--- config.mk ---
export PLATFORM = asap7
export DESIGN_NAME = mdio_peripheral_flat
export DESIGN_NICKNAME = d
export VERILOG_FILES = /design/src/rtl/mdio_peripheral_if.sv /design/src/rtl/mdio_peripheral.sv /design/src/flat_wrapper.sv
export SDC_FILE = /design/constraint.sdc
export NUM_CORES = 1
export LEC_CHECK = 0
export BUFFER_PORTS_ARGS = -buffer_cell BUFx3_ASAP7_75t_R
export CAP_MARGIN = 20
export CELL_PAD_IN_SITES_DETAIL_PLACEMENT = 1
export CELL_PAD_IN_SITES_GLOBAL_PLACEMENT = 2
export CORE_UTILIZATION = 35
export CORNER = WC
export DETAILED_ROUTE_END_ITERATION = 10
export PLACE_DENSITY_LB_ADDON = 0.1
export SETUP_SLACK_MARGIN = 20.0
export SKIP_CTS_REPAIR_TIMING = 1
export SYNTH_ARGS = -nofsm -noshare
export SYNTH_HDL_FRONTEND = slang
export SYNTH_SLANG_ARGS = --single-unit
--- constraint.sdc ---
# times in ps, capacitances in fF
create_clock -name clk -period 410 [get_ports clk]
set_input_delay 41 -clock clk [delete_from_list [all_inputs] [get_ports clk]]
set_output_delay 41 -clock clk [all_outputs]
set_load 10 [all_outputs]
--- src/rtl/mdio_peripheral_if.sv ---
// MDIO serial pins plus the 32x16 register-file port of the management slave.
// The slave modport is the peripheral's view; master is the controller/memory side.
interface mdio_peripheral_if;
    logic        mdc;
    logic        mdio_out;
    logic        mdio_oe;
    logic        mdio_in;
    logic        mdio_in_oe;
    logic [4:0]  mem_addr;
    logic [15:0] mem_wr_data;
    logic        mem_wr_stb;
    logic        mem_rd_stb;
    logic [15:0] mem_rd_data;
    logic        busy;

    modport slave (
        input  mdc, mdio_out, mdio_oe, mem_rd_data,
        output mdio_in, mdio_in_oe, mem_addr, mem_wr_data, mem_wr_stb, mem_rd_stb, busy
    );

    modport master (
        output mdc, mdio_out, mdio_oe, mem_rd_data,
        input  mdio_in, mdio_in_oe, mem_addr, mem_wr_data, mem_wr_stb, mem_rd_stb, busy
    );
endinterface

--- src/rtl/mdio_peripheral.sv ---
// Clause-22 MDIO slave: decodes frames sampled on mdc rises into register-file strobes.
// Latency: outputs update one clk after each detected mdc rise; no backpressure, the bus is paced by mdc.
module mdio_peripheral #(
    parameter logic [4:0] PHY_ADDR = 5'd1
) (
    input  logic             clk,
    input  logic             reset,
    mdio_peripheral_if.slave bus
);
    typedef enum logic [2:0] {IDLE, ST1, HDR, TA_W, WDATA, TA_R, RDATA, SKIP} state_t;

    state_t      state, state_d;
    logic        mdc_q;
    logic        rise;
    logic [4:0]  cnt, cnt_d;
    logic [10:0] hdr_sh, hdr_d;
    logic [11:0] hdr_new;
    logic [15:0] dat_sh, dat_sh_d;
    logic [15:0] wdat_new;
    logic [4:0]  addr_q, addr_d;
    logic [15:0] wdat_q, wdat_d;
    logic        wr_stb_q, wr_stb_d;
    logic        rd_stb_q, rd_stb_d;
    logic        din_q, din_d;
    logic        din_oe_q, din_oe_d;
    logic        busy_q;

    assign rise = bus.mdc & ~mdc_q;

    always_ff @(posedge clk or posedge reset) begin
        if (reset) begin
            state    <= IDLE;
            mdc_q    <= 1'b0;
            cnt      <= '0;
            hdr_sh   <= '0;
            dat_sh   <= '0;
            addr_q   <= '0;
            wdat_q   <= '0;
            wr_stb_q <= 1'b0;
            rd_stb_q <= 1'b0;
            din_q    <= 1'b0;
            din_oe_q <= 1'b0;
            busy_q   <= 1'b0;
        end else begin
            state    <= state_d;
            mdc_q    <= bus.mdc;
            cnt      <= cnt_d;
            hdr_sh   <= hdr_d;
            dat_sh   <= dat_sh_d;
            addr_q   <= addr_d;
            wdat_q   <= wdat_d;
            wr_stb_q <= wr_stb_d;
            rd_stb_q <= rd_stb_d;
            din_q    <= din_d;
            din_oe_q <= din_oe_d;
            busy_q   <= (state_d != IDLE);
        end
    end

    always_comb begin
        state_d  = state;
        cnt_d    = cnt;
        hdr_d    = hdr_sh;
        dat_sh_d = dat_sh;
        addr_d   = addr_q;
        wdat_d   = wdat_q;
        wr_stb_d = 1'b0;
        rd_stb_d = 1'b0;
        din_d    = din_q;
        din_oe_d = din_oe_q;
        hdr_new  = {hdr_sh, bus.mdio_out};
        wdat_new = {dat_sh[14:0], bus.mdio_out};

        if (rise) begin
            case (state)
                IDLE: begin
                    if (bus.mdio_oe && !bus.mdio_out) state_d = ST1;
                end
                ST1: begin
                    if (bus.mdio_oe && bus.mdio_out) begin
                        state_d = HDR;
                        cnt_d   = '0;
                    end else begin
                        state_d = IDLE;
                    end
                end
                HDR: begin
                    if (!bus.mdio_oe) begin
                        state_d = IDLE;
                    end else begin
                        hdr_d = hdr_new[10:0];
                        cnt_d = cnt + 5'd1;
                        // hdr_new = {OP[1:0], PHYAD[4:0], REGAD[4:0]} on the last header bit
                        if (cnt == 5'd11) begin
                            if (hdr_new[9:5] != PHY_ADDR || hdr_new[11:10] == 2'b00
                                || hdr_new[11:10] == 2'b11) begin
                                state_d = SKIP;
                                cnt_d   = 5'd18;
                            end else begin
                                addr_d  = hdr_new[4:0];
                                cnt_d   = '0;
                                state_d = (hdr_new[11:10] == 2'b01) ? TA_W : TA_R;
                            end
                        end
                    end
                end
                TA_W: begin
                    if (!bus.mdio_oe) begin
                        state_d = IDLE;
                    end else if (cnt == 5'd1) begin
                        state_d = WDATA;
                        cnt_d   = '0;
                    end else begin
                        cnt_d = cnt + 5'd1;
                    end
                end
                WDATA: begin
                    if (!bus.mdio_oe) begin
                        state_d = IDLE;
                    end else begin
                        // shift privately so an aborted frame leaves mem_wr_data untouched
                        dat_sh_d = wdat_new;
                        cnt_d    = cnt + 5'd1;
                        if (cnt == 5'd15) begin
                            wdat_d   = wdat_new;
                            wr_stb_d = 1'b1;
                            state_d  = IDLE;
                        end
                    end
                end
                TA_R: begin
                    if (cnt == 5'd0) begin
                        dat_sh_d = bus.mem_rd_data;
                        rd_stb_d = 1'b1;
                        din_oe_d = 1'b1;
                        din_d    = 1'b0;
                        cnt_d    = 5'd1;
                    end else begin
                        din_d    = dat_sh[15];
                        dat_sh_d = {dat_sh[14:0], 1'b0};
                        cnt_d    = '0;
                        state_d  = RDATA;
                    end
                end
                RDATA: begin
                    if (cnt == 5'd15) begin
                        din_oe_d = 1'b0;
                        din_d    = 1'b0;
                        state_d  = IDLE;
                    end else begin
                        din_d    = dat_sh[15];
                        dat_sh_d = {dat_sh[14:0], 1'b0};
                        cnt_d    = cnt + 5'd1;
                    end
                end
                SKIP: begin
                    cnt_d = cnt - 5'd1;
                    if (cnt == 5'd1) state_d = IDLE;
                end
                default: state_d = IDLE;
            endcase
        end
    end

    assign bus.mdio_in     = din_q;
    assign bus.mdio_in_oe  = din_oe_q;
    assign bus.mem_addr    = addr_q;
    assign bus.mem_wr_data = wdat_q;
    assign bus.mem_wr_stb  = wr_stb_q;
    assign bus.mem_rd_stb  = rd_stb_q;
    assign bus.busy        = busy_q;
endmodule

--- src/flat_wrapper.sv ---
// flat-port wrapper written by rule: the top's interface ports become plain ports
module mdio_peripheral_flat 
#(
    parameter logic [4:0] PHY_ADDR = 5'd1
)
  (clk, reset, bus_mdc, bus_mdio_out, bus_mdio_oe, bus_mem_rd_data, bus_mdio_in, bus_mdio_in_oe, bus_mem_addr, bus_mem_wr_data, bus_mem_wr_stb, bus_mem_rd_stb, bus_busy);
  mdio_peripheral_if bus_i ();
  input  logic clk;
  input  logic reset;
  input wire logic [$bits(bus_i.mdc)-1:0] bus_mdc;
  input wire logic [$bits(bus_i.mdio_out)-1:0] bus_mdio_out;
  input wire logic [$bits(bus_i.mdio_oe)-1:0] bus_mdio_oe;
  input wire logic [$bits(bus_i.mem_rd_data)-1:0] bus_mem_rd_data;
  output wire logic [$bits(bus_i.mdio_in)-1:0] bus_mdio_in;
  output wire logic [$bits(bus_i.mdio_in_oe)-1:0] bus_mdio_in_oe;
  output wire logic [$bits(bus_i.mem_addr)-1:0] bus_mem_addr;
  output wire logic [$bits(bus_i.mem_wr_data)-1:0] bus_mem_wr_data;
  output wire logic [$bits(bus_i.mem_wr_stb)-1:0] bus_mem_wr_stb;
  output wire logic [$bits(bus_i.mem_rd_stb)-1:0] bus_mem_rd_stb;
  output wire logic [$bits(bus_i.busy)-1:0] bus_busy;
  assign bus_i.mdc = bus_mdc;
  assign bus_i.mdio_out = bus_mdio_out;
  assign bus_i.mdio_oe = bus_mdio_oe;
  assign bus_i.mem_rd_data = bus_mem_rd_data;
  assign bus_mdio_in = bus_i.mdio_in;
  assign bus_mdio_in_oe = bus_i.mdio_in_oe;
  assign bus_mem_addr = bus_i.mem_addr;
  assign bus_mem_wr_data = bus_i.mem_wr_data;
  assign bus_mem_wr_stb = bus_i.mem_wr_stb;
  assign bus_mem_rd_stb = bus_i.mem_rd_stb;
  assign bus_busy = bus_i.busy;
  mdio_peripheral #(.PHY_ADDR(PHY_ADDR)) u_core (.clk(clk), .reset(reset), .bus(bus_i));
endmodule
After elaboration in Yosys (flattened, before gate mapping). Index checks and enable logic that the tools add are counted. W data, S select, Z words.

Register bits: 62. Latch bits: 0. Bits in writable memories: 0. Bits in read-only memories: 0. Input port bits: 21. Output and inout bits: 26. Logic and storage cells: 97. Memories kept: 0.

$add $sub $neg: 2. $mul: 0. Divide/modulo/power cells: 0. Order comparisons: 0. Equality and inequality tests: 20. Shift-type cells: 0. Mux-type cells: 41. Bitwise logic cells: 3. Reductions and logical operators: 19.

Operators by type and width (count): $mux W16 (3); $pmux W16 S3 (1); $mux W5 (8); $mux W3 (12); $pmux W5 S7 (1); $pmux W3 S8 (1); $eq A3 B3 Y1 const B (4); $mux W1 (12); $reduce_and A4 Y1 (3); $eq A5 B4 Y1 const B (2); $ne A2 B2 Y1 const B (4); $reduce_and A7 Y1 (1); $reduce_bool A7 Y1 (1); $eq A3 B2 Y1 const B (2); $ne A2 B1 Y1 const B (3); $reduce_bool A3 Y1 (2); $add A5 B1 Y5 const B (1); $eq A5 B1 Y1 const B (1); $logic_not A5 Y1 (1); $ne A5 B1 Y1 const B (1); $reduce_and A5 Y1 (1); $sub A5 B1 Y5 const B (1); $pmux W1 S2 (2); $eq A3 B1 Y1 const B (1); 13 further kinds (16).

Longest topological paths before layout. Gate-level depths: netlist (run 1).

Depth in word-level cells: 9. Depth in mapped cells: 8. Gate-level depth less buffers: 6.

Worst setup path before layout (run 1). Ideal clock, no wire load.

Path kind: register -> register. Start: register u_core.state[1]. End: register u_core.addr_q[0], in the netlist u_core.bus.mem_addr[0]. Arrival: 430.6 ps. Required time: 375.7 ps. Path slack: -54.9 ps. Cell stages (with the launch flop): 8. Clock period less this slack: 464.9 ps. Cell sequence: DFFASRHQNx1 INVx1 NAND2x1 OR5x1 OR3x1 BUFx2 NAND2x1 OA21x2.

Longest elaborated chain between the ends: 2.

RTL lines: from (decl) (line mdio_peripheral.sv:12) `state_t state, state_d;`; from (signal assigned) (line mdio_peripheral.sv:45) `state <= state_d;`; $eq A3 B2 Y1 (line mdio_peripheral.sv:75) `case (state)`; $reduce_and A5 Y1 (no source line); to (signal assigned) (line mdio_peripheral.sv:50) `addr_q <= addr_d;`; to (decl) (line mdio_peripheral.sv:20) `logic [4:0] addr_q, addr_d;`.

No other way between the ends. A chain may end at the register's enable or synchronous reset.

Worst setup path after layout (run 1).
Start: register u_core.cnt[1]. End: register u_core.cnt[2].

Longest elaborated chain between the ends: 4. Elaborated cells between the ends (all ways): 14.

RTL lines: from (decl) (line mdio_peripheral.sv:15) `logic [4:0] cnt, cnt_d;`; from (signal assigned) (line mdio_peripheral.sv:47) `cnt <= cnt_d;`; $add A5 B1 Y5, or another cell as far along; $mux W5 (on tied branches) (line mdio_peripheral.sv:110, mdio_peripheral.sv:94); $mux W5 (on tied branches) (line mdio_peripheral.sv:108, mdio_peripheral.sv:88); $pmux W5 S7 (line mdio_peripheral.sv:75).

Parallel ways exist; a longest one is shown, timed or not. The select of a mux whose other input is x is not followed.

==> results.json, run 1 <==
{
  "vias_per_cell": 6.19,
  "fillCellCount": 995,
  "dieArea_um2": 195,
  "worst-path-buf-inv": 0,
  "mostFrequentLayoutCell": "BUFx3",
  "ys_ff_latch": 62,
  "netlist_area_um2": 50.2,
  "final.period_utilization_pct": 109,
  "critPathCaptureType": "flop",
  "switchingPower_uw": 293,
  "clkLatencyLatePin_ps": 93,
  "outcome": "complete, but fails checks",
  "routedWlPerCell_um": 1.84,
  "endpoint": "u_core.cnt[2]",
  "skew_ps": 6.52,
  "grt_first_pass_wirelength_mm": 1.75,
  "worst_pin_slew_ps": 183,
  "cp-startpoint": "u_core.cnt[1]",
  "synthXorXnorAreaFrac_pct": 0.638,
  "regToRegSetupSlack_ps": -38,
  "yosysTopAreaCell": "DFFASRHQNx1",
  "rr_endpoint": "u_core.cnt[2]",
  "hpwl_um": 829,
  "critPathMaxFanout": 5,
  "crit_type": "flop to flop",
  "synth_top_area_share_pct": 46.8,
  "fp-row-count": 44,
  "cts_buffer_depth": 2,
  "startpoint_type": "flop",
  "worstPathCellList": "OR4x1 -> OR5x1 -> AND5x1 -> AO21x1 -> AND2x2 -> AO221x1",
  "drv_cap": 0,
  "gp_congestion": 0.541,
  "cp_num_cells": 6,
  "failed_checks": "setup timing",
  "fmax_mhz": 2230,
  "ys_warn_count": 1,
  "cts_buffers": 9,
  "m2_length_um": 488,
  "crit_arrival_ps": 539,
  "final_cell_mix": "BUFx3 (65), DFFASRHQNx1 (62), TIEHIx1 (62)",
  "start_util_pct": 35.4,
  "yosys.area_share.simple_pct": 23.9,
  "powerDensity_nw_per_um2": 10300,
  "synth_compound_area_share_pct": 21.5,
  "setup_violations": 45,
  "synthCells": 367,
  "switching_share_pct": 41.8,
  "globalRouteTotalUtil_pct": 7.13,
  "wl_m4_um": 63,
  "core_area_um2": 142,
  "vias": 3970,
  "cts_tree": "built",
  "synthTopCellsByArea": "DFFASRHQNx1 (47%), OA21x2 (11%), NAND2x1 (9.9%), AO21x1 (4.4%), INVx1 (4.1%)",
  "cp_slowest_cell": "DFFASRHQNx1",
  "ff2ff_path_depth": 6,
  "routed.top_layer": "M5",
  "p_int_uw": 407,
  "combPwrFrac_pct": 54.9,
  "maxSlewViolCount": 0,
  "die_h_um": 14.0,
  "first_pass_iters": 3,
  "areaGrowthSynthToFinish_pct": 35.0,
  "h-tree-depth": 3,
  "relSlewSlack_pct": 42.8,
  "drt_iter0_drc": 77,
  "synth_cell_types": 28,
  "remaining_drc_errors": 0,
  "nets": 569,
  "layout_min_cycle_time_ps": 448,
  "leakagePower_nw": 818,
  "clk_pin_slew_ps": 35,
  "grt_overflow": 0,
  "dp_slack_ps": -37.7,
  "dr_wl_m3_um": 592,
  "hold_viol": 0,
  "diodes": 0,
  "ir_drop_uv": 2050,
  "rsz0062_at_grt": "true",
  "avgSynthCellArea_um2": 0.137,
  "power_frac_clock_pct": 13.7,
  "path_delay_family": "simple AND/OR/NAND/NOR gates",
  "synth_comb_area_leader": "simple AND/OR/NAND/NOR gates",
  "power_uw": 701,
  "first_global_vias": 3635,
  "cts_sinks": 62,
  "cts_root_buf": "BUFx4",
  "portBuffers": 46,
  "grt_max_degree": 40,
  "synth_fa_ha_area_share_pct": 0,
  "reg2reg_from": "u_core.cnt[1]",
  "setup_ws_ps": -37.7,
  "totalWireLength_mm": 1.18,
  "yosysSeqAreaShare_pct": 46.8,
  "power_frac_seq_pct": 31.3,
  "max_stage_delay_ps": 117,
  "dieWidth_um": 14.0,
  "required_ps": 501,
  "hp-class": "input pin to flop",
  "io_pins": 47,
  "layout-drive-gt1-share_pct": 42.5,
  "ant_nets": 0
}
-- state kept, by name (all words and copies together) (netlist names) --
register	count
u_core.bus.mdio_in_oe	1
u_core.mdc_q	1
u_core.dat_sh	16
u_core.bus.mem_wr_data	16
u_core.bus.mdio_in	1
u_core.bus.mem_addr	5
u_core.state	3
u_core.cnt	5
u_core.bus.mem_wr_stb	1
u_core.hdr_sh	11
u_core.bus.mem_rd_stb	1
u_core.bus.busy	1
-- power groups by stage --
stage / sequential (mW) / clock [mW] / combinational, mW
floorplan: 0.220 / 0 / 0.277
global placement: 0.223 / 0 / 0.357
detailed placement: 0.224 / 0 / 0.359
CTS: 0.221 / 0.0981 / 0.360
global route: 0.223 / 0.104 / 0.402
finish: 0.220 / 0.0961 / 0.385
-- synthesized netlist by cell type (all sizes together) --
library cell / count
AND2: 13
AND3: 13
AND4: 6
AND5: 2
AO21: 25
AO221: 1
AO32: 3
AOI21: 7
AOI22: 3
BUF: 20
DFFASRHQN: 62
INV: 47
NAND2: 57
NAND3: 1
NOR2: 17
OA21: 55
OA211: 3
OA22: 1
OA31: 1
OAI21: 2
OAI22: 2
OR2: 2
OR3: 9
OR4: 8
OR5: 4
TIEHI: 1
XOR2: 2
-- kinds of logic after synthesis --
kind of cell / after synthesis
flip-flops: 62
AND/OR/NAND/NOR: 132
XOR/XNOR: 2
AO/OA/AOI/OAI: 103
buffers and inverters: 67
other: 1
-- per-stage QoR --
stage / cells / utilization, % / area, um2 / hold slack (ps) / setup TNS (ps)
6_report: 641 / 47.9 / 67.8 / 5.84 / -761
5_1_grt: 641 / 47.9 / 67.8 / 0.176 / -1262
4_1_cts: 610 / 45.1 / 63.9 / -57.0 / -1286
3_5_place_dp: 594 / 44.0 / 62.4 / 49.1 / -967
3_3_place_gp: 594 / 44.0 / 62.4 / 48.9 / -816
2_1_floorplan: 428 / - / 53.5 / 22.1 / -762
-- layout make-up --
type	instances	area, um2	share of cell area, %
clock buffer	9	0.919	1.35
clock inverter	7	0.598	0.881
inverter	47	2.11	3.12
multi-input combinational	237	23.8	35.0
sequential	62	23.5	34.6
tap	88	2.57	3.78
tie	62	2.71	4.00
timing repair buffer	129	11.7	17.2
-- routing by layer --
layer	GRT usage, %	vias to the layer above
M1	-	1526
M2	16.3	2252
M3	13.9	153
M4	2.10	39
M5	2.56	0
M6	0	0
M7	0	-
-- how the worst min path moves through the flow --
stage                  startpoint          endpoint  depth (start not counted)
2_1_floorplan             bus_mdc      u_core.mdc_q                          0
3_3_place_gp              bus_mdc      u_core.mdc_q                          1
6_report       bus_mem_rd_data[5]  u_core.dat_sh[5]                          3
4_1_cts                   bus_mdc      u_core.mdc_q                          1
5_1_grt        bus_mem_rd_data[5]  u_core.dat_sh[5]                          3
3_5_place_dp              bus_mdc      u_core.mdc_q                          1
-- worst min-delay path, cell delays in order --
cell and delay (ps):
BUFx3 21, AO21x1 29, OA21x2 34
Power figures use the tool's default switching activity.
==> inputs of run 2 (changes only) <==
--- a/config.mk
+++ b/config.mk
@@ -9,7 +9,7 @@
 export CAP_MARGIN = 20
 export CELL_PAD_IN_SITES_DETAIL_PLACEMENT = 1
 export CELL_PAD_IN_SITES_GLOBAL_PLACEMENT = 2
-export CORE_UTILIZATION = 35
+export CORE_UTILIZATION = 42
 export CORNER = WC
 export DETAILED_ROUTE_END_ITERATION = 10
 export PLACE_DENSITY_LB_ADDON = 0.1
==> constraint.sdc (replaced) <==
# times in ps, capacitances in fF
create_clock -name clk -period 530 [get_ports clk]
set_input_delay 53 -clock clk [delete_from_list [all_inputs] [get_ports clk]]
set_output_delay 53 -clock clk [all_outputs]
set_load 10 [all_outputs]
==> run 2 against run 1 <==
The run now ends clean. Clock power shrank 14%. Largest cell class is now registers. Clock-buffer cell count grew 5. Fmax shrank 4.8%. Die area shrank 14%. Wire length shrank 12%. Worst setup slack gained 98 ps. Sequential share of layout area grew 3.7 points. Power shrank 28%. Clock skew grew 0.33 ps. Cell count shrank 11%. First-iteration DRC count grew 53%. Register-to-register slack gained 98 ps.
==> results.json, run 2 (synthesis results as in run 1) <==
{
  "hold_viol": 0,
  "first_global_vias": 3510,
  "cts_tree": "built",
  "die_h_um": 12.9,
  "dp_slack_ps": 65.0,
  "use_m3_pct": 15.9,
  "power_uw": 507,
  "totalWireLength_mm": 1.03,
  "clkLatencyLatePin_ps": 91,
  "globalRouteTotalUtil_pct": 7.92,
  "h-tree-depth": 3,
  "clk_pin_slew_ps": 33,
  "io_pins": 47,
  "fp-row-count": 40,
  "diodes": 0,
  "tns_ps": 0,
  "dieWidth_um": 12.9,
  "ant_nets": 0,
  "setup_violations": 0,
  "rsz0062_at_grt": "false",
  "layout_min_cycle_time_ps": 470,
  "grt_busiest_layer": "M2",
  "layout-drive-gt1-share_pct": 32.7,
  "areaGrowthSynthToFinish_pct": 21.9,
  "fmax_mhz": 2130,
  "ir_drop_uv": 4260,
  "cts_root_buf": "BUFx4",
  "hpwl_um": 749,
  "cts_buffers": 9,
  "critPathCaptureType": "flop",
  "skew_ps": 6.85,
  "nets": 506,
  "outcome": "complete, no violations",
  "grt_max_degree": 52,
  "drt_iter0_drc": 118,
  "m4_usage_pct": 2.51,
  "gp_congestion": 0.532,
  "cts_buffer_depth": 2,
  "final.period_utilization_pct": 88.7,
  "first_pass_iters": 4,
  "relSlewSlack_pct": 26.2,
  "routedWlPerCell_um": 1.81,
  "core_area_um2": 118,
  "dieArea_um2": 167,
  "critPathMaxFanout": 7,
  "fillCellCount": 857,
  "post-route-util_pct": 52.0,
  "final_cell_mix": "DFFASRHQNx1 (62), TIEHIx1 (62), NAND2x1 (57)",
  "setup_ws_ps": 59.9,
  "drv_cap": 0,
  "vias_per_cell": 6.36,
  "crit_arrival_ps": 551,
  "cts_sinks": 62,
  "leakagePower_nw": 653,
  "required_ps": 611,
  "crit_type": "flop to flop",
  "maxSlewViolCount": 0,
  "vias": 3625,
  "worst_pin_slew_ps": 236,
  "powerDensity_nw_per_um2": 8280,
  "remaining_drc_errors": 0,
  "startpoint_type": "flop",
  "start_util_pct": 42.6,
  "grt_use_m2_pct": 18.1,
  "portBuffers": 46,
  "grt_first_pass_wirelength_mm": 1.70,
  "hp-class": "input pin to asynchronous set/reset pin",
  "grt_overflow": 0
}
run 2: cell types whose count changed in the layout (fill, tap and decap cells not counted), sizes merged:
| cell | delta |
|---|---|
| BUF | -58 |
| INV | -5 |
run 2: final timing paths:
kind / cells past startpoint / end / slack, ps / startpoint
worst max-delay path: 6 / u_core.cnt[2] / 60 / u_core.cnt[0]
worst min-delay path: 2 / u_core.bus.mem_wr_data[11] / 8 / reset
worst max register to register: 6 / u_core.cnt[2] / 60 / u_core.cnt[0]
worst min register to register: 1 / u_core.bus.mdio_in / 85 / u_core.bus.mdio_in
max in group asynchronous: 3 / u_core.cnt[4] / 370 / reset
min in group clk: 3 / u_core.mdc_q / 12 / bus_mdc
run 2: metrics by stage:
| stage | area (um2) | instances | hold WS, ps |
|---|---|---|---|
| floorplan | 52.9 | 428 | 34.1 |
| global placement | 59.2 | 551 | 60.8 |
| detailed placement | 59.2 | 551 | 61.3 |
| CTS | 61.0 | 567 | -42.3 |
| global route | 61.2 | 570 | 6.94 |
| finish | 61.2 | 570 | 7.53 |
run 2: layout make-up:
| class | instances | area, um2 | share of cell area, % |
|---|---|---|---|
| timing repair buffer | 66 | 5.72 | 9.33 |
| multi-input combinational | 237 | 23.1 | 37.7 |
| inverter | 47 | 2.08 | 3.40 |
| sequential | 62 | 23.5 | 38.4 |
| tie | 62 | 2.71 | 4.43 |
| clock inverter | 2 | 0.160 | 0.262 |
| tap | 80 | 2.33 | 3.81 |
| clock buffer | 14 | 1.62 | 2.64 |
run 2: metal layers:
layer  up-vias  wire length (um)
M3         162               512
M7           -                 0
M5           0                32
M6           0                 0
M4          35                70
M1        1400                 -
M2        2028               417
run 2: where the power goes:
part	internal, mW	switching (mW)	total (mW)
Combinational	0.110	0.141	0.251
Sequential	0.145	0.0284	0.173
Clock	0.0440	0.0390	0.0831
run 2: critical path, cell delays in order, from the launching register on:
cell,delay [ps]
DFFASRHQNx1,122
OR4x1,82
OR5x1,101
AND5x1,51
AO21x1,32
AND2x2,29
AO221x1,45
==> inputs of run 3 (changes only) <==
--- a/config.mk
+++ b/config.mk
@@ -9,7 +9,7 @@
 export CAP_MARGIN = 20
 export CELL_PAD_IN_SITES_DETAIL_PLACEMENT = 1
 export CELL_PAD_IN_SITES_GLOBAL_PLACEMENT = 2
-export CORE_UTILIZATION = 42
+export CORE_UTILIZATION = 40
 export CORNER = WC
 export DETAILED_ROUTE_END_ITERATION = 10
 export PLACE_DENSITY_LB_ADDON = 0.1
==> run 3 against run 2 <==
Worst setup slack worse by 2.2 ps. Wire length up 1.5%. Design area fell by 0.38%. Utilization decreased by 2.7 points. Power is essentially flat. Combinational power about the same. Fmax fell by 0.47%. Register-to-register slack worse by 2 ps. Via count up 1.7%. Sequential share of layout area up 0.15 points. Critical path type unchanged. Critical endpoint is now u_core.cnt[3]. Largest cell class unchanged.
==> results.json, run 3 (synthesis results as in run 1) <==
{
  "h-tree-depth": 3,
  "cp_slowest_cell": "DFFASRHQNx1",
  "crit_arrival_ps": 534,
  "worstPathCellList": "BUFx2 -> NAND2x1 -> OA21x2 -> OAI21x1 -> OR4x1 -> AOI21x1 -> OA31x2",
  "drt_iter0_drc": 101,
  "cts_sinks": 62,
  "diodes": 0,
  "nets": 503,
  "grt_first_pass_wirelength_mm": 1.72,
  "leakagePower_nw": 643,
  "powerDensity_nw_per_um2": 8300,
  "layout_min_cycle_time_ps": 472,
  "gp_congestion": 0.526,
  "worst-path-buf-inv": 1,
  "power_uw": 507,
  "grt_busiest_layer": "M2",
  "skew_ps": 7.43,
  "fillCellCount": 866,
  "clkLatencyLatePin_ps": 92,
  "critPathCaptureType": "flop",
  "globalRouteTotalUtil_pct": 7.59,
  "start_util_pct": 40.6,
  "layout-drive-gt1-share_pct": 32.2,
  "totalWireLength_mm": 1.05,
  "remaining_drc_errors": 0,
  "hpwl_um": 730,
  "core_area_um2": 124,
  "grt_max_degree": 55,
  "cts_root_buf": "BUFx4",
  "maxSlewViolCount": 0,
  "fmax_mhz": 2120,
  "final.period_utilization_pct": 89.1,
  "clk_pin_slew_ps": 36,
  "ant_nets": 0,
  "vias_per_cell": 6.48,
  "areaGrowthSynthToFinish_pct": 21.4,
  "first_pass_iters": 3,
  "drv_cap": 0,
  "cts_buffer_depth": 2,
  "min-delay-start": "bus_mdc",
  "relSlewSlack_pct": 20.5,
  "die_h_um": 13.2,
  "rr_endpoint": "u_core.cnt[3]",
  "startpoint_type": "flop",
  "m4_usage_pct": 1.83,
  "ir_drop_uv": 4230,
  "io_pins": 47,
  "reg2reg_from": "u_core.state[2]",
  "vias": 3686,
  "setup_violations": 0,
  "cts_tree": "built",
  "hp-class": "input pin to flop",
  "max_stage_delay_ps": 132,
  "rsz0062_at_grt": "false",
  "regToRegSetupSlack_ps": 58,
  "path_delay_family": "compound AO/OA/AOI/OAI gates",
  "crit_type": "flop to flop",
  "worstHoldEndpoint": "u_core.mdc_q",
  "fin_cells": 569,
  "fp-row-count": 41,
  "hold_viol": 0,
  "stdcell_area_um2": 61.0,
  "worst_pin_slew_ps": 255,
  "required_ps": 592,
  "use_m3_pct": 15.1,
  "tns_ps": 0,
  "first_global_vias": 3501,
  "ff2ff_path_depth": 7,
  "portBuffers": 46,
  "grt_overflow": 0,
  "final_cell_mix": "DFFASRHQNx1 (62), TIEHIx1 (62), NAND2x1 (57)",
  "post_dp_cell_area_um2": 59.0,
  "min_delay_path_depth": 3,
  "outcome": "complete, no violations",
  "routedWlPerCell_um": 1.85,
  "dieWidth_um": 13.2,
  "dieArea_um2": 174,
  "dpl.cell_count": 550,
  "cts_buffers": 9,
  "grt_use_m2_pct": 17.8,
  "critPathMaxFanout": 11
}
## run 3: cell types whose count changed in the layout (fill, tap and decap cells not counted)
cell,before,now
BUFx6f,2,0
INVx3,2,3
BUFx5,1,3
BUFx3,49,46
BUFx2,16,14
INVx5,0,1
## run 3: worst max path at each step
stage,depth (start not counted),start,endpoint
2_1_floorplan,7,u_core.state[1],u_core.bus.mem_addr[0]
3_3_place_gp,6,u_core.cnt[0],u_core.dat_sh[0]
3_5_place_dp,6,u_core.cnt[0],u_core.dat_sh[0]
4_1_cts,6,u_core.cnt[0],u_core.cnt[2]
5_1_grt,7,u_core.cnt[0],u_core.dat_sh[15]
6_report,7,u_core.state[2],u_core.cnt[3]
## run 3: cell type report
class / instances / area (um2) / area share [%]
tap: 82 / 2.39 / 3.92
inverter: 47 / 2.08 / 3.42
timing repair buffer: 63 / 5.39 / 8.84
clock buffer: 12 / 1.47 / 2.41
sequential: 62 / 23.5 / 38.5
tie: 62 / 2.71 / 4.45
multi-input combinational: 237 / 23.1 / 37.9
clock inverter: 4 / 0.335 / 0.550
## run 3: power breakdown
part	switching (mW)	leakage (nW)	internal [mW]
combinational	0.141	456	0.109
clock	0.0417	31.0	0.0428
sequential	0.0270	156	0.145
## run 3: per-layer routing
layer  share of wire (%)  routed length (um)
M4                   5.3                  56
M7                     0                   0
M5                   3.0                  32
M6                     0                   0
M3                    50                 525
M2                    41                 435
## run 3: per-stage QoR
stage	hold WS [ps]	worst slack (ps)	utilization (%)
after floorplan	34.1	65.1	-
after global placement	60.7	62.9	47.7
after detailed placement	61.1	63.6	47.7
after CTS	-43.8	60.0	49.1
after global routing	5.61	39.5	49.3
final	11.3	57.7	49.3
## run 3: tightest hold or removal path, delay by kind of cell
kind | cells | cell delay [ps]
buffers and inverters | 3 | 77
